### src/rtl/sar_adc_ctrl.sv
// SAR ADC sequencer: drives DAC trial codes MSB-first and resolves each bit from the comparator.
// Latency start->done: SAMPLE_CYCLES + WIDTH*(SETTLE_CYCLES+1) + 1; SAR_ADC_AVG_EN runs 4 conversions and averages them.
// No backpressure: start is sampled only in IDLE and is dropped while busy, nothing is queued.
module sar_adc_ctrl #(
    parameter int WIDTH         = 10,
    parameter int SAMPLE_CYCLES = 4,
    parameter int SETTLE_CYCLES = 2
) (
    input  logic             clk,
    input  logic             reset,
    input  logic             start,
    input  logic             cmp_in,
    output logic [WIDTH-1:0] dac_code,
    output logic             track_hold,
    output logic             busy,
    output logic             done,
    output logic [WIDTH-1:0] result,
    output logic             result_valid
);

    localparam int CNT_MAX = (SAMPLE_CYCLES > SETTLE_CYCLES) ? SAMPLE_CYCLES : SETTLE_CYCLES;
    localparam int CNT_W   = $clog2(CNT_MAX + 1);
    localparam int IDX_W   = (WIDTH > 1) ? $clog2(WIDTH) : 1;

    localparam logic [CNT_W-1:0] SAMPLE_LAST = CNT_W'(SAMPLE_CYCLES - 1);
    localparam logic [CNT_W-1:0] SETTLE_LAST = CNT_W'((SETTLE_CYCLES > 0) ? SETTLE_CYCLES - 1 : 0);
    localparam logic [IDX_W-1:0] IDX_MSB     = IDX_W'(WIDTH - 1);
    localparam logic [WIDTH-1:0] MSB_MASK    = WIDTH'(1) << (WIDTH - 1);

    typedef enum logic [2:0] {
        ST_IDLE,
        ST_SAMPLE,
        ST_SETTLE,
        ST_DECIDE,
        ST_DONE
    } state_t;

    // With no settle time a fresh trial code is decided on the very next cycle.
    localparam state_t AFTER_TRIAL = (SETTLE_CYCLES == 0) ? ST_DECIDE : ST_SETTLE;

    state_t           state_q, state_d;
    logic [CNT_W-1:0] cnt_q, cnt_d;
    logic [IDX_W-1:0] idx_q, idx_d;
    logic [WIDTH-1:0] sar_q, sar_d;
    logic [WIDTH-1:0] dac_d;
    logic [WIDTH-1:0] result_d;
    logic             done_d;
    logic             result_valid_d;
    logic [WIDTH-1:0] trial_mask;
    logic [WIDTH-1:0] decided;

`ifdef SAR_ADC_AVG_EN
    logic [WIDTH+1:0] acc_q, acc_d;
    logic [1:0]       conv_q, conv_d;
`endif

    assign busy       = (state_q != ST_IDLE);
    assign track_hold = (state_q == ST_SAMPLE);

    // sar_q holds zeros at and below the bit under test, so OR-ing the mask forms the trial.
    assign trial_mask = WIDTH'(1) << idx_q;
    assign decided    = cmp_in ? (sar_q | trial_mask) : sar_q;

    always_ff @(posedge clk or posedge reset) begin
        if (reset) begin
            state_q      <= ST_IDLE;
            cnt_q        <= '0;
            idx_q        <= '0;
            sar_q        <= '0;
            dac_code     <= '0;
            result       <= '0;
            done         <= 1'b0;
            result_valid <= 1'b0;
`ifdef SAR_ADC_AVG_EN
            acc_q        <= '0;
            conv_q       <= '0;
`endif
        end else begin
            state_q      <= state_d;
            cnt_q        <= cnt_d;
            idx_q        <= idx_d;
            sar_q        <= sar_d;
            dac_code     <= dac_d;
            result       <= result_d;
            done         <= done_d;
            result_valid <= result_valid_d;
`ifdef SAR_ADC_AVG_EN
            acc_q        <= acc_d;
            conv_q       <= conv_d;
`endif
        end
    end

    always_comb begin
        state_d        = state_q;
        cnt_d          = cnt_q;
        idx_d          = idx_q;
        sar_d          = sar_q;
        dac_d          = dac_code;
        result_d       = result;
        done_d         = 1'b0;
        result_valid_d = result_valid;
`ifdef SAR_ADC_AVG_EN
        acc_d          = acc_q;
        conv_d         = conv_q;
`endif

        case (state_q)
            ST_IDLE: begin
                if (start) begin
                    state_d        = ST_SAMPLE;
                    cnt_d          = '0;
                    sar_d          = '0;
                    dac_d          = '0;
                    result_valid_d = 1'b0;
`ifdef SAR_ADC_AVG_EN
                    acc_d          = '0;
                    conv_d         = '0;
`endif
                end
            end

            ST_SAMPLE: begin
                if (cnt_q == SAMPLE_LAST) begin
                    state_d = AFTER_TRIAL;
                    cnt_d   = '0;
                    idx_d   = IDX_MSB;
                    dac_d   = MSB_MASK;
                end else begin
                    cnt_d = cnt_q + 1'b1;
                end
            end

            ST_SETTLE: begin
                if (cnt_q == SETTLE_LAST) begin
                    state_d = ST_DECIDE;
                    cnt_d   = '0;
                end else begin
                    cnt_d = cnt_q + 1'b1;
                end
            end

            ST_DECIDE: begin
                sar_d = decided;
                if (idx_q != '0) begin
                    state_d = AFTER_TRIAL;
                    cnt_d   = '0;
                    idx_d   = idx_q - 1'b1;
                    dac_d   = decided | (trial_mask >> 1);
                end else begin
`ifdef SAR_ADC_AVG_EN
                    acc_d = acc_q + {2'b00, decided};
                    if (conv_q == 2'd3) begin
                        state_d = ST_DONE;
                        dac_d   = decided;
                    end else begin
                        // Next conversion re-tracks the input from a clean SAR register.
                        state_d = ST_SAMPLE;
                        conv_d  = conv_q + 1'b1;
                        cnt_d   = '0;
                        sar_d   = '0;
                        dac_d   = '0;
                    end
`else
                    state_d = ST_DONE;
                    dac_d   = decided;
`endif
                end
            end

            ST_DONE: begin
                state_d        = ST_IDLE;
                done_d         = 1'b1;
                result_valid_d = 1'b1;
`ifdef SAR_ADC_AVG_EN
                result_d       = acc_q[WIDTH+1:2];
`else
                result_d       = sar_q;
`endif
            end

            default: begin
                state_d = ST_IDLE;
            end
        endcase
    end

endmodule

### config.mk
export PLATFORM = asap7
export DESIGN_NAME = sar_adc_ctrl
export DESIGN_NICKNAME = d
export VERILOG_FILES = /design/src/rtl/sar_adc_ctrl.sv
export SDC_FILE = /design/constraint.sdc
export NUM_CORES = 1
export LEC_CHECK = 0
export BUFFER_PORTS_ARGS = -buffer_cell BUFx2_ASAP7_75t_R
export CAP_MARGIN = 25
export CORE_ASPECT_RATIO = 0.9
export CORE_MARGIN = 1.5
export CORE_UTILIZATION = 42
export CORNER = TC
export CTS_CLUSTER_SIZE = 24
export DETAILED_ROUTE_END_ITERATION = 12
export SYNTH_ARGS = -nofsm -noshare
export SYNTH_HDL_FRONTEND = slang
export SYNTH_SLANG_ARGS = --single-unit
### constraint.sdc
# times in ps, capacitances in fF
create_clock -name clk -period 350 [get_ports clk]
set_clock_uncertainty 15 [all_clocks]
set_input_delay 87.5 -clock clk [delete_from_list [all_inputs] [get_ports clk]]
set_output_delay 87.5 -clock clk [all_outputs]
set_load 2 [all_outputs]
### asap7_excerpts/config.mk
# Excerpt of asap7/config.mk
# The design's config.mk overrides what is set with ?=.
export DONT_USE_CELLS          = *x1p*_ASAP7* *xp*_ASAP7*
export DONT_USE_CELLS          += SDF* ICG*
export IO_PLACER_H             ?= M4
export IO_PLACER_V             ?= M5
export MIN_ROUTING_LAYER       ?= M2
export MIN_CLK_ROUTING_LAYER   ?= M4
export MAX_ROUTING_LAYER       ?= M7
### asap7_excerpts/tech.lef
# Excerpt of asap7/lef/asap7_tech_1x_201209.lef
LAYER M1
  TYPE ROUTING ;
  DIRECTION VERTICAL ;
  PITCH 0.036 ;
  WIDTH 0.018 ;
END M1
LAYER M2
  TYPE ROUTING ;
  DIRECTION HORIZONTAL ;
  WIDTH 0.018 ;
  PITCH 0.045 0.036 ;
END M2
LAYER M3
  TYPE ROUTING ;
  DIRECTION VERTICAL ;
  PITCH 0.036 ;
  WIDTH 0.018 ;
END M3
LAYER M4
  TYPE ROUTING ;
  DIRECTION HORIZONTAL ;
  PITCH 0.048 ;
  WIDTH 0.024 ;
END M4
LAYER M5
  TYPE ROUTING ;
  DIRECTION VERTICAL ;
  PITCH 0.048 ;
  WIDTH 0.024 ;
END M5
LAYER M6
  TYPE ROUTING ;
  DIRECTION HORIZONTAL ;
  PITCH 0.064 ;
  WIDTH 0.032 ;
END M6
LAYER M7
  TYPE ROUTING ;
  DIRECTION VERTICAL ;
  PITCH 0.064 ;
  WIDTH 0.032 ;
  TYPE ROUTING ;
  DIRECTION VERTICAL ;
END M7
# Excerpt of asap7/lef/asap7sc7p5t_28_R_1x_220121a.lef
SITE asap7sc7p5t
  CLASS CORE ;
  SIZE 0.054 BY 0.270 ;
END asap7sc7p5t
### asap7_excerpts/setRC.tcl
# Excerpt of asap7/setRC.tcl
# kohm/um and fF/um, for estimates until the routed wires are extracted.
set_layer_rc -layer M2 -resistance 4.62311E-02 -capacitance 1.84542E-01
set_layer_rc -layer M3 -resistance 3.63251E-02 -capacitance 1.53955E-01
set_layer_rc -layer M4 -resistance 2.03083E-02 -capacitance 1.89434E-01
set_layer_rc -layer M5 -resistance 1.93005E-02 -capacitance 1.71593E-01
set_layer_rc -layer M6 -resistance 1.18619E-02 -capacitance 1.76146E-01
set_layer_rc -layer M7 -resistance 1.25311E-02 -capacitance 1.47030E-01
set_wire_rc -signal -resistance 3.23151E-02 -capacitance 1.73323E-01
set_wire_rc -clock -resistance 5.13971E-02 -capacitance 1.44549E-01
### asap7_excerpts/cells.lib
/* Excerpt of the cell library that the flow read, with its values unchanged. Cells: for some kinds
   of gate, the type with the most instances after synthesis (run 1). It also covers part of the
   worst setup path after layout (run 1). Some of that path's arcs have their delay table, in full.
   All files have the units and conditions of the first. Other cells, attributes and tables are
   omitted. */
/* asap7/lib/NLDM/asap7sc7p5t_INVBUF_RVT_TT_nldm_220122.lib.gz */
library (asap7sc7p5t_INVBUF_RVT_TT_nldm_211120) {
  delay_model : table_lookup;
  capacitive_load_unit (1,ff);
  leakage_power_unit : "1pW";
  time_unit : "1ps";
  voltage_unit : "1V";
  nom_temperature : 25;
  nom_voltage : 0.7;
  operating_conditions (PVT_0P7V_25C) {
    process : 1;
    temperature : 25;
    voltage : 0.7;
  }
  lu_table_template (delay_template_7x7_x1) {
    variable_1 : input_net_transition;
    variable_2 : total_output_net_capacitance;
  }
  cell (BUFx2_ASAP7_75t_R) {
    area : 0.0729;
    pin (Y) {
      direction : output;
      function : "A";
      timing () {
        related_pin : "A";
        timing_sense : positive_unate;
        timing_type : combinational;
        cell_rise (delay_template_7x7_x1) {
          index_1 ("5, 10, 20, 40, 80, 160, 320");
          index_2 ("1.44, 2.88, 5.76, 11.52, 23.04, 46.08, 92.16");
          values ( \
            "17.1391, 20.4947, 26.5415, 38.1179, 60.9729, 106.576, 197.685", \
            "18.9382, 22.2233, 28.3809, 39.8884, 62.7182, 108.327, 199.436", \
            "22.2077, 25.515, 31.5351, 43.0399, 65.9169, 111.526, 202.637", \
            "27.6291, 31.04, 37.1229, 48.6769, 71.4952, 117.088, 208.215", \
            "34.9755, 38.488, 44.615, 56.2311, 79.1033, 124.755, 215.846", \
            "44.65, 48.4698, 54.6971, 66.3408, 89.2373, 135.164, 226.117", \
            "56.8816, 61.3067, 67.9985, 79.7046, 102.412, 148.057, 239.265" \
          );
        }
      }
    }
    pin (A) {
      direction : input;
      capacitance : 0.534279;
    }
  }
  cell (INVx1_ASAP7_75t_R) {
    area : 0.04374;
    leakage_power () {
      value : 51.1588;
    }
    pin (Y) {
      direction : output;
      function : "!A";
    }
    pin (A) {
      direction : input;
      capacitance : 0.619928;
    }
  }
}
/* asap7/lib/NLDM/asap7sc7p5t_OA_RVT_TT_nldm_211120.lib.gz */
library (asap7sc7p5t_OA_RVT_TT_nldm_211120) {
  cell (OA21x2_ASAP7_75t_R) {
    area : 0.10206;
    leakage_power () {
      value : 177.822;
    }
    pin (Y) {
      direction : output;
      function : "(A1 * B) + (A2 * B)";
    }
    pin (A1) {
      direction : input;
      capacitance : 0.554684;
    }
    pin (A2) {
      direction : input;
      capacitance : 0.584891;
    }
    pin (B) {
      direction : input;
      capacitance : 0.572654;
    }
  }
}
/* asap7/lib/NLDM/asap7sc7p5t_SEQ_RVT_TT_nldm_220123.lib */
library (asap7sc7p5t_SEQ_RVT_TT_nldm_220123) {
  lu_table_template (delay_template_7x7) {
    variable_1 : input_net_transition;
    variable_2 : total_output_net_capacitance;
  }
  cell (DFFASRHQNx1_ASAP7_75t_R) {
    area : 0.37908;
    leakage_power () {
      value : 288.555;
    }
    pin (QN) {
      direction : output;
      function : "IQN";
      timing () {
        related_pin : "CLK";
        timing_sense : non_unate;
        timing_type : rising_edge;
        cell_rise (delay_template_7x7) {
          index_1 ("5, 10, 20, 40, 80, 160, 320");
          index_2 ("0.72, 1.44, 2.88, 5.76, 11.52, 23.04, 46.08");
          values ( \
            "51.286, 56.4726, 65.0016, 79.1087, 103.387, 149.391, 240.437", \
            "53.0107, 58.1956, 66.7304, 80.8384, 105.117, 151.12, 242.151", \
            "56.3661, 61.5683, 70.0939, 84.197, 108.496, 154.343, 245.679", \
            "61.9452, 67.1315, 75.668, 89.7751, 114.05, 160.054, 251.087", \
            "69.8395, 75.034, 83.5705, 97.6775, 121.97, 167.944, 259.157", \
            "80.5917, 85.7686, 94.3048, 108.414, 132.658, 178.637, 269.669", \
            "94.6007, 99.7828, 108.309, 122.414, 146.703, 192.672, 283.54" \
          );
        }
      }
    }
    pin (CLK) {
      direction : input;
      capacitance : 0.462899;
    }
    pin (D) {
      direction : input;
      capacitance : 0.561679;
    }
    pin (RESETN) {
      direction : input;
      capacitance : 0.73979;
    }
    pin (SETN) {
      direction : input;
      capacitance : 1.07945;
    }
    ff (IQN,IQNN) {
      clear : "!SETN";
      clocked_on : "CLK";
      next_state : "!D";
      preset : "!RESETN";
    }
  }
}
/* asap7/lib/NLDM/asap7sc7p5t_SIMPLE_RVT_TT_nldm_211120.lib.gz */
library (asap7sc7p5t_SIMPLE_RVT_TT_nldm_211120) {
  lu_table_template (delay_template_7x7_x1) {
    variable_1 : input_net_transition;
    variable_2 : total_output_net_capacitance;
  }
  cell (AND3x1_ASAP7_75t_R) {
    area : 0.08748;
    pin (Y) {
      direction : output;
      function : "(A * B * C)";
      timing () {
        related_pin : "C";
        timing_sense : positive_unate;
        timing_type : combinational;
        cell_rise (delay_template_7x7_x1) {
          index_1 ("5, 10, 20, 40, 80, 160, 320");
          index_2 ("0.72, 1.44, 2.88, 5.76, 11.52, 23.04, 46.08");
          values ( \
            "23.3016, 27.0503, 33.5195, 45.324, 68.1895, 113.614, 204.341", \
            "24.2844, 28.0267, 34.4878, 46.3021, 69.1707, 114.61, 205.326", \
            "26.0358, 29.7683, 36.2138, 48.0218, 70.8849, 116.319, 207.043", \
            "28.9377, 32.7618, 39.3041, 51.1692, 74.0579, 119.489, 210.214", \
            "33.3822, 37.2865, 43.9505, 56.0574, 79.0223, 124.483, 215.224", \
            "39.6781, 43.7865, 50.6245, 62.7533, 85.8418, 131.498, 222.377", \
            "48.1156, 52.6303, 59.9047, 72.4038, 95.6326, 141.312, 232.267" \
          );
        }
      }
    }
    pin (A) {
      direction : input;
      capacitance : 0.589755;
    }
    pin (B) {
      direction : input;
      capacitance : 0.553015;
    }
    pin (C) {
      direction : input;
      capacitance : 0.55229;
    }
  }
  cell (NAND2x1_ASAP7_75t_R) {
    area : 0.08748;
    leakage_power () {
      value : 91.2355;
    }
    pin (Y) {
      direction : output;
      function : "(!A) + (!B)";
    }
    pin (A) {
      direction : input;
      capacitance : 0.990183;
    }
    pin (B) {
      direction : input;
      capacitance : 0.990331;
    }
  }
}
# == Word level (Yosys, flattened, before mapping) ==
# Index checks and enable logic that the tools add are counted.
# op_classes
add_sub_neg,2
eq_ne,10
shift,1
mux,22
n_bitwise,2
reduce_logical,14
# ops
op,count
$mux 10,4
$pmux 10 s3,1
$mux 3,8
$pmux 3 s4,2
$pmux 10 s2,1
$reduce_and 3->1,4
$or 10x10->10,1
$or 10x9->10,1
$shl 1x4->10 const A,1
$eq 3x2->1 const B,3
$mux 4,2
$pmux 4 s2,1
$reduce_bool 4->1,2
$eq 3x1->1 const B,2
$ne 2x2->1 const B,3
$reduce_bool 2->1,3
$reduce_bool 3->1,2
$reduce_and 2->1,2
$sub 4x1->4 const B,1
$add 3x1->3 const B,1
$eq 3x3->1 const B,1
$logic_not 3->1,1
$mux 1,2
$ne 2x1->1 const B,1
$pmux 1 s2,1
# word_totals
register_bits,42
out_inout_bits,24
elab_cells,59

# == Longest topological paths before layout ==
# Gate-level depths: netlist (run 1).
# logic_depth
word_depth,6
mapped_depth,7

# == Worst setup path after synthesis (run 1) ==
# No wires, ideal clock.
# synth_path
path_kind,reg-to-reg
start,register idx_q[3]
end,register idx_q[0]
arrival_ps,216.3
slack_ps,92.1
path_stages_with_launch,6
period_less_slack_ps,257.9
cell_sequence,DFFASRHQNx1 > NAND2x1 > NOR2x1 > AND2x2 > OR3x1 > OAI21x1
# synth_via
elab_chain_len,3
# synth_rtl
item,line,source
start: declaration,43,"logic [IDX_W-1:0] idx_q, idx_d;"
start signal: assignment,81,idx_q <= idx_d;
$reduce_bool 4->1,145,if (idx_q != '0) begin
$ne 2x2->1 (no source line),--,
$reduce_and 3->1 (no source line),--,
# Every way passes these cells.
# A chain may end at the register's enable or synchronous reset.

# == Worst setup path after layout (run 1) ==
# layout_path
start,register state_q[1]
end,output track_hold
# layout_via
elab_chain_len,1
# layout_rtl
item,line,source
start: declaration,41,"state_t state_q, state_d;"
start signal: assignment,79,state_q <= state_d;
$eq 3x1->1,58,assign track_hold = (state_q == ST_SAMPLE);
end: declaration,14,"output logic track_hold,"
# Every way passes these cells.

# == Cells and area after synthesis (run 1), for the excerpt's cell types ==
# synth_cells_by_type
lib_cell,count,total_area_um2
DFFASRHQNx1,42,15.921
INVx1,34,1.487
NAND2x1,19,1.662
OA21x2,18,1.837
AND3x1,5,0.437
BUFx2,3,0.219
types not in the excerpt (23),90,9.579
all cells,211,31.143

# == Cell delays on the worst setup path of the routed design (run 1) ==
# With extracted wires. A load is pins plus wire; the timer also models wire resistance, so a delay can differ from the table's value at that load.
# layout_launch
path_kind,reg-to-output
launch_clock_arrival_ps,52.7
# layout_path_arcs
lib_cell,arc,edges,wire_delay_in_ps,input_transition_ps,output_load_fF,cell_delay_ps
DFFASRHQNx1,CLK to QN,rise to rise,0.0,34.9,7.92,96.8
AND3x1,C to Y,rise to rise,1.2,84.3,5.02,53.0
BUFx2,A to Y,rise to rise,0.9,52.2,2.14,31.4
# layout_path_end
arrival_ps,236.3
required_ps,247.5
slack_ps,11.2

==> reports/metrics.csv, run 1 <==
stage,metric,value,unit
die,start_util,44.11,%
clocking,cts.sink_count,42,
final_layout,fin_util,51.97,%
clocking,ctsLongestPathBuffers,2,
synthesis,syn_area,31.14,µm²
die,rows,29,
die,fp.dieW,12.08,µm
route,dr_wl_m3,270,µm
route,drt-total-wl,565,µm
sta,grt_setup_unrepaired,no,
placed_design,place_hpwl,423.7,µm
pwr,p_comb_share,52.8,%
synthesis,synthFlopType,DFFASRHQNx1,
route,wl_m2,238,µm
die,io_pins,28,
sta,slew_headroom,60.81,%
pwr,pwr-share-clk,10.9,%
global_routing,first_global_vias,1888,
final_layout,nFillCells,403,
route,viasPerCell,6.087,
worst_setup_path,worstPathArrival,236,ps
die,dieArea,134.9,µm²
sta,tns,0,ps
route,drt_iter0_drc,53,
synthesis,yosysSeqAreaShare,51.12,%
global_routing,grt_overflow,0,
clocking,cts_root_buffer,BUFx2,
route,wire_per_inst,1.647,µm
clocking,clkTransAtPathRegs,37,ps
pwr,p_leak,24.25,nW
pwr,sw_frac_of_total,43.29,%
die,die_h,11.17,µm
worst_setup_path,required,248,ps
final_layout,n_antenna_cell,0,
pwr,p_per_area,16520,nW/µm²
worst_setup_path,crit_type,reg -> out,
sta,fmax,2.952,GHz
final_layout,area_growth,17.84,%
synthesis,ys_ff_latch,42,
synthesis,synthArstFlopShare,100.0,%
pwr,p_switching,0.2624,mW
worst_setup_path,worstPathMaxFanout,9,
final_layout,fin_nets,288,
synthesis,synth_cells,211,
sta,worstMarginPinSlew,125.4,ps
route,ant_nets,0,
route,drc,0,
run_status,status,completed,
synthesis,synth_compound_area_share,23.08,%
sta,finalHoldViolations,0,
clocking,clk_latency,54,ps
clocking,cts_buffers,5,
clocking,ctsHoldBuffers,0,
clocking,htreeDepth,2,
sta,fin_crit_sh,96.79,%
route,num_vias,2088,
synthesis,synthAdderAreaFrac,0,%
global_routing,grt_pass1_wl,947,µm
synthesis,avgSynthCellArea,0.1476,µm²
placed_design,io_buffers,27,
synthesis,yosysUniqueCellTypes,29,
synthesis,ys_warn_count,1,
synthesis,synth_comb_area_leader,compound AO/OA/AOI/OAI gates,
pwr,p_seq_share,36.3,%
synthesis,synthXorXnorAreaFrac,0.5150,%
pwr,internal_power,0.3438,mW
worst_setup_path,cp-end-kind,output port,
global_routing,grt_use_total,5.374,%
sta,slew_viol_final,0,
sta,final.min_clock_period,338.8,ps
synthesis,synth-simple-area-share,15.64,%
route,drtPass1Iterations,2,
sta,setup_viol,0,
pwr,peakVddDrop,0.003025,V
route,wl_m4,42,µm
global_routing,grt_max_degree,43,
run,drv_cap,0,
die,core-area,70.61,µm²
min_path,min_path_type,in -> reg,
placed_design,gp_congestion,0.5159,
final_layout,drive_gt1_share,27.37,%
worst_setup_path,startpoint_type,flip-flop,
clocking,cts_tree,built,
## final cells by class
cell class                      count  area, µm²  area share, %
Tap cell                           58      1.691          4.609
Clock buffer                        7     0.5103          1.391
Clock inverter                      1    0.07290         0.1986
Tie cell                           42      1.837          5.006
Sequential cell                    42      15.92          43.39
Multi-Input combinational cell    120      12.22          33.29
Inverter                           38      1.779          4.847
Timing Repair Buffer               35      2.668          7.271
## placed cells by master, fill, tap and decap left out, types with 7 or more instances in the layout
cell	instances
TIEHIx1	42
OAI22x1	7
OR3x1	16
INVx1	34
OAI21x1	11
BUFx3	8
NAND2x1	19
BUFx2	34
DFFASRHQNx1	42
OA21x2	18
AO21x1	13
## cells in the mapped netlist, types with 3 or more instances
| cell | instances | area share [%] |
|---|---|---|
| NOR2x1 | 6 | 1.7 |
| AND2x2 | 6 | 1.7 |
| NAND2x1 | 19 | 5.3 |
| AOI21x1 | 4 | 1.5 |
| BUFx3 | 3 | 0.84 |
| OA21x2 | 18 | 5.9 |
| OR3x1 | 16 | 4.5 |
| INVx1 | 34 | 4.8 |
| AO22x2 | 3 | 1.4 |
| BUFx6f | 3 | 1.4 |
| OAI21x1 | 11 | 4.1 |
| BUFx2 | 3 | 0.70 |
| AO21x1 | 13 | 3.7 |
| AND3x1 | 5 | 1.4 |
| OAI22x1 | 7 | 3.3 |
| DFFASRHQNx1 | 42 | 51 |
## critical path, cell delays in order (launching register included)
cell and delay [ps]:
DFFASRHQNx1 97, AND3x1 53, BUFx2 31
## power by group through the flow
stage	Clock (mW)	Combinational, mW	Sequential [mW]
3_5_place_dp	0	0.311	0.230
4_1_cts	0.0671	0.323	0.221
6_report	0.0658	0.320	0.220
2_1_floorplan	0	0.278	0.215
5_1_grt	0.0713	0.340	0.224
3_3_place_gp	0	0.309	0.229
## stage by stage
step	total power, mW	hold WS, ps	std cells	cell area, µm²	setup slack (ps)
after floorplan	0.4934	40.11	252	32.94	92.15
after global placement	0.5381	42.36	331	35.76	57.29
after detailed placement	0.5408	42.76	331	35.76	54.08
after CTS	0.6109	37.71	343	36.70	9.694
after global routing	0.6352	35.43	343	36.70	1.789
final	0.6062	39.67	343	36.70	11.25
## cell families (layout without fill, tap and decap cells)
| family | count (synthesis) | in the layout |
|---|---|---|
| xor+xnor | 1 | 1 |
| buf+inv | 48 | 81 |
| compound gates | 64 | 64 |
| simple gates | 55 | 55 |
| other cells | 1 | 42 |
| flops | 42 | 42 |
## final timing paths
kind | depth (start not counted) | slack [ps] | startpoint | to
worst max-delay path | 2 | 11 | state_q[1] | track_hold
worst min-delay path | 2 | 40 | cmp_in | sar_q[0]
worst max register to register | 6 | 46 | state_q[0] | sar_q[5]
worst min register to register | 1 | 40 | dac_code[6] | dac_code[6]
max in group asynchronous | 3 | 231 | reset | cnt_q[0]
min in group asynchronous | 3 | 54 | reset | result[7]
## layer usage
metal / GRT usage (%) / up-vias / part of all wire, %
M6: 0 / 0 / 0
M4: 1.799 / 22 / 7.4
M2: 12.73 / 1165 / 42
M1: - / 800 / -
M7: 0 / - / 0
M5: 1.445 / 0 / 2.5
M3: 10.26 / 101 / 48
## flip-flops by register name, indices dropped and copies added (netlist names)
register / flops
result: 10
state_q: 3
result_valid: 1
done: 1
sar_q: 10
dac_code: 10
idx_q: 4
cnt_q: 3
## what timing repair did
item	CTS	global route
endpoints found under the hold margin	0	0
setup endpoints to repair	1	0
setup buffers	4	0
resized for setup	0	0
(Power assumes the default switching activity.)
==> run 2: changes to the inputs <==
- CTS_BUF_LIST: not set -> BUFx4_ASAP7_75t_R
==> run 2 against run 1 <==
Clock power is 23% higher; sequential cell count is the same; critical endpoint unchanged; global-route usage hardly changed; non-clock buffer count up 2; critical path depth unchanged; largest cell class unchanged; maximum frequency grew 0.30%; die area is the same; highest routed layer unchanged.
==> reports/metrics.csv, run 2 (synthesis results as in run 1) <==
stage,metric,value,unit
final_layout,reg_top3,"dac_code: 10 flops, result: 10 flops, sar_q: 10 flops",
route,dr_wl_m3,265,µm
global_routing,grt_pass1_wl,942,µm
global_routing,grt_use_total,5.333,%
clocking,cts_tree,built,
worst_setup_path,path_cells,"AND3x1, BUFx2",
sta,fmax,2.961,GHz
worst_setup_path,worstPathArrival,235,ps
die,rows,29,
sta,fin_crit_sh,96.50,%
sta,setup_viol,0,
route,drt_iter0_drc,57,
clocking,ctsLongestPathBuffers,2,
route,wl_m2,235,µm
route,ant_nets,0,
final_layout,fin_nets,290,
route,drt-total-wl,561,µm
clocking,cts_buffers,5,
final_layout,drive_gt1_share,27.87,%
run_status,status,completed,
die,fp.dieW,12.08,µm
sta,finalHoldViolations,0,
pwr,peakVddDrop,0.003103,V
clocking,clkTransAtPathRegs,24,ps
die,die_h,11.17,µm
die,dieArea,134.9,µm²
placed_design,io_buffers,27,
final_layout,area_growth,19.24,%
final_layout,fin_util,52.59,%
worst_setup_path,crit_type,reg -> out,
route,viasPerCell,6.006,
clocking,cts.sink_count,42,
sta,slew_viol_final,0,
die,core-area,70.61,µm²
placed_design,gp_congestion,0.5159,
global_routing,grt_overflow,0,
pwr,p_per_area,16820,nW/µm²
sta,worstMarginPinSlew,124.7,ps
worst_setup_path,worstPathMaxFanout,9,
final_layout,nFillCells,398,
route,wl_m4,45,µm
route,drc,0,
clocking,htreeDepth,2,
clocking,ctsHoldBuffers,0,
placed_design,dpl.cell_count,331,
final_layout,n_antenna_cell,0,
worst_setup_path,timing.critical_path.slowest_cell_delay,93,ps
final_layout,mostFrequentLayoutCells,"DFFASRHQNx1, TIEHIx1, INVx1",
final_layout,multi_input_area,12.22,µm²
placed_design,place_hpwl,423.7,µm
global_routing,grt_max_degree,43,
worst_setup_path,cp-end-kind,output port,
clocking,postCtsSetupRepairBufs,2,
route,drtPass1Iterations,2,
sta,tns,0,ps
worst_setup_path,cp_slowest_cell,DFFASRHQNx1,
global_routing,first_global_vias,1878,
clocking,clk_latency,56,ps
clocking,cts_resized,0,
run,drv_cap,0,
worst_setup_path,required,248,ps
min_path,min_path_type,reg -> reg,
clocking,cts_root_buffer,BUFx4,
pwr,p_leak,25.20,nW
route,num_vias,2072,
sta,final.min_clock_period,337.7,ps
die,start_util,44.11,%
sta,slew_headroom,61.04,%
worst_setup_path,startpoint_type,flip-flop,
route,top_layer,M5,
final_layout,register_area,15.92,µm²
final_layout,final_cells,345,
route,wire_per_inst,1.626,µm
sta,grt_setup_unrepaired,no,
die,io_pins,28,
## run 2: power by group
part	leakage (nW)	switching, mW	internal [mW]	total [mW]
clock network	0.912	0.0440	0.0371	0.0811
registers	6.47	0.0386	0.182	0.221
logic	17.8	0.180	0.143	0.323
total	25.2	0.262	0.362	0.625
## run 2: routing by layer
layer / GRT usage (%) / vias to the layer above
M5: 1.445 / 0
M2: 12.66 / 1143
M1: - / 804
M3: 10.14 / 103
M6: 0 / 0
M4: 1.799 / 22
M7: 0 / -
## run 2: through the flow
step | total power [mW] | setup WS, ps | area, µm² | hold WS, ps
after CTS | 0.6259 | 1.312 | 36.73 | 40.77
after global routing | 0.6542 | 4.787 | 37.14 | 39.41
final | 0.6246 | 12.27 | 37.14 | 41.68
after floorplan | 0.4934 | 92.15 | 32.94 | 40.11
after global placement | 0.5381 | 57.29 | 35.76 | 42.36
after detailed placement | 0.5408 | 54.08 | 35.76 | 42.76
## run 2: worst paths after layout
| path | startpoint | endpoint | slack, ps | cells after the start |
|---|---|---|---|---|
| min in group asynchronous | reset | result[7] | 55 | 3 |
| max in group asynchronous | reset | state_q[0] | 233 | 3 |
| max | state_q[1] | track_hold | 12 | 2 |
| min | dac_code[6] | dac_code[6] | 42 | 1 |
| min reg2reg | dac_code[6] | dac_code[6] | 42 | 1 |
| max reg2reg | state_q[0] | sar_q[5] | 51 | 6 |
## run 2: cell type report
| cell class | count | share of cell area (%) |
|---|---|---|
| tap | 58 | 4.554 |
| sequential | 42 | 42.87 |
| timing repair buffer | 37 | 7.813 |
| multi-input combinational | 120 | 32.90 |
| clock inverter | 1 | 0.1963 |
| clock buffer | 7 | 1.924 |
| inverter | 38 | 4.790 |
| tie | 42 | 4.947 |
## run 2: critical path: cells and delay by family (launching register included)
kind	cells	cell delay [ps]
AND/OR/NAND/NOR	1	53
flip-flops	1	93
buffers and inverters	1	32
==> run 3: changes to the inputs <==
- CORE_ASPECT_RATIO: 0.9 -> not set
==> run 3 against run 2 <==
Maximum frequency barely moved; worst hold slack got worse by 0.88 ps; clock power rose by 2%; combinational power rose by 1%; critical path depth did not move; power rose by 0.52%; cell count rose by 1.4%; register-to-register slack improved by 14 ps; die area barely moved; routed wire length rose by 0.18%; largest cell class unchanged.
==> reports/metrics.csv, run 3 (synthesis results as in run 1) <==
stage,metric,value,unit
global_routing,grt_max_degree,29,
sta,slew_headroom,59.53,%
clocking,postCtsSetupRepairBufs,0,
pwr,p_seq_share,34.7,%
worst_setup_path,startpoint_type,flip-flop,
run_status,status,completed,
die,start_util,43.34,%
die,die_h,11.61,µm
route,num_vias,2074,
final_layout,reg_top3,"dac_code: 10 flops, result: 10 flops, sar_q: 10 flops",
placed_design,place_area,35.94,µm²
route,drc,0,
placed_design,place_hpwl,418.7,µm
clocking,ctsLongestPathBuffers,2,
global_routing,grt_use_total,5.238,%
pwr,sw_frac_of_total,42.07,%
sta,worstMarginPinSlew,129.5,ps
clocking,cts_root_buffer,BUFx4,
worst_setup_path,required,248,ps
route,drt-total-wl,562,µm
pwr,peakVddDrop,0.003308,V
worst_setup_path,worst_r2r_path_depth,5,
min_path,whs_path_depth,2,
clocking,cts_tree,built,
pwr,p_leak,25.20,nW
clocking,ctsHoldBuffers,0,
final_layout,fin_nets,291,
worst_setup_path,worstPathArrival,235,ps
route,viasPerCell,5.926,
die,io_pins,28,
placed_design,dpl.cell_count,335,
route,wl_m2,221,µm
final_layout,final_area,37.34,µm²
min_path,min_path_type,in -> reg,
route,dr_wl_m3,276,µm
pwr,internal_power,0.3637,mW
sta,setup_viol,0,
run,drv_cap,0,
clocking,clk_latency,56,ps
worst_setup_path,worstPathMaxFanout,9,
sta,final.min_clock_period,337.9,ps
pwr,p_comb_share,52.1,%
global_routing,grt_pass1_wl,923,µm
route,drt_iter0_drc,30,
sta,finalHoldViolations,0,
sta,slew_viol_final,0,
sta,tns,0,ps
worst_setup_path,crit_type,reg -> out,
pwr,p_switching,0.2641,mW
final_layout,nFillCells,396,
sta,grt_setup_unrepaired,no,
clocking,cts.sink_count,42,
sta,fin_crit_sh,96.55,%
route,drtPass1Iterations,2,
die,core-area,71.86,µm²
placed_design,io_buffers,27,
die,dieArea,134.8,µm²
final_layout,mostFrequentLayoutCells,"DFFASRHQNx1, TIEHIx1, INVx1",
final_layout,final_cells,350,
clocking,clkTransAtPathRegs,24,ps
route,wl_m4,44,µm
clocking,cts_resized,0,
clocking,cts_buffers,5,
die,fp.dieW,11.61,µm
global_routing,first_global_vias,1888,
die,rows,31,
placed_design,gp_congestion,0.5247,
pwr,pwr-share-clk,13.2,%
final_layout,area_growth,19.90,%
route,ant_nets,0,
final_layout,n_antenna_cell,0,
pwr,p_per_area,16820,nW/µm²
worst_setup_path,cp-end-kind,output port,
clocking,htreeDepth,2,
sta,fmax,2.959,GHz
final_layout,drive_gt1_share,28.13,%
route,wire_per_inst,1.606,µm
global_routing,grt_overflow,0,
[run 3: power groups by stage]
| stage | Sequential, mW | Combinational [mW] | Clock (mW) |
|---|---|---|---|
| 2_1_floorplan | 0.215 | 0.278 | 0 |
| 3_3_place_gp | 0.228 | 0.310 | 0 |
| 3_5_place_dp | 0.229 | 0.311 | 0 |
| 4_1_cts | 0.225 | 0.312 | 0.0841 |
| 5_1_grt | 0.221 | 0.347 | 0.0887 |
| 6_report | 0.218 | 0.327 | 0.0826 |
[run 3: final cells by class]
class	count	area (µm²)	share of cell area, %
timing repair buffer	38	2.989	8.005
multi-input combinational	120	12.22	32.72
inverter	38	1.779	4.764
clock buffer	7	0.7144	1.913
clock inverter	1	0.07290	0.1952
tap	62	1.808	4.842
sequential	42	15.92	42.64
tie	42	1.837	4.920
[run 3: path summary, 6_finish.rpt]
kind                          endpoint        start  slack (ps)
setup / recovery            track_hold   state_q[1]          12
setup reg to reg              cnt_q[2]   state_q[1]          65
hold / removal                sar_q[0]       cmp_in          41
hold reg to reg            dac_code[6]  dac_code[6]          41
min in group asynchronous    result[6]        reset          42
max in group asynchronous  dac_code[9]        reset         190
[run 3: metal layers]
metal | vias to the layer above | share of wire, % | track usage (%)
M6 | 0 | 0 | 0
M3 | 93 | 49 | 10.34
M7 | - | 0 | 0
M2 | 1154 | 39 | 11.67
M4 | 21 | 7.8 | 1.881
M5 | 0 | 3.4 | 1.698
M1 | 806 | - | -
[run 3: critical path, cell delays in order, from the launching register on]
cell         delay, ps
DFFASRHQNx1         95
AND3x1              52
BUFx2               31
[run 3: through the flow]
| stage | utilization (%) | hold slack [ps] | total power [mW] | setup slack, ps |
|---|---|---|---|---|
| 3_3_place_gp | 50.01 | 42.64 | 0.5387 | 65.20 |
| 5_1_grt | 51.96 | 39.35 | 0.6566 | 5.097 |
| 3_5_place_dp | 50.01 | 42.88 | 0.5396 | 65.39 |
| 4_1_cts | 51.11 | 39.97 | 0.6208 | 1.431 |
| 2_1_floorplan | - | 40.11 | 0.4934 | 92.15 |
| 6_report | 51.96 | 40.80 | 0.6279 | 12.09 |
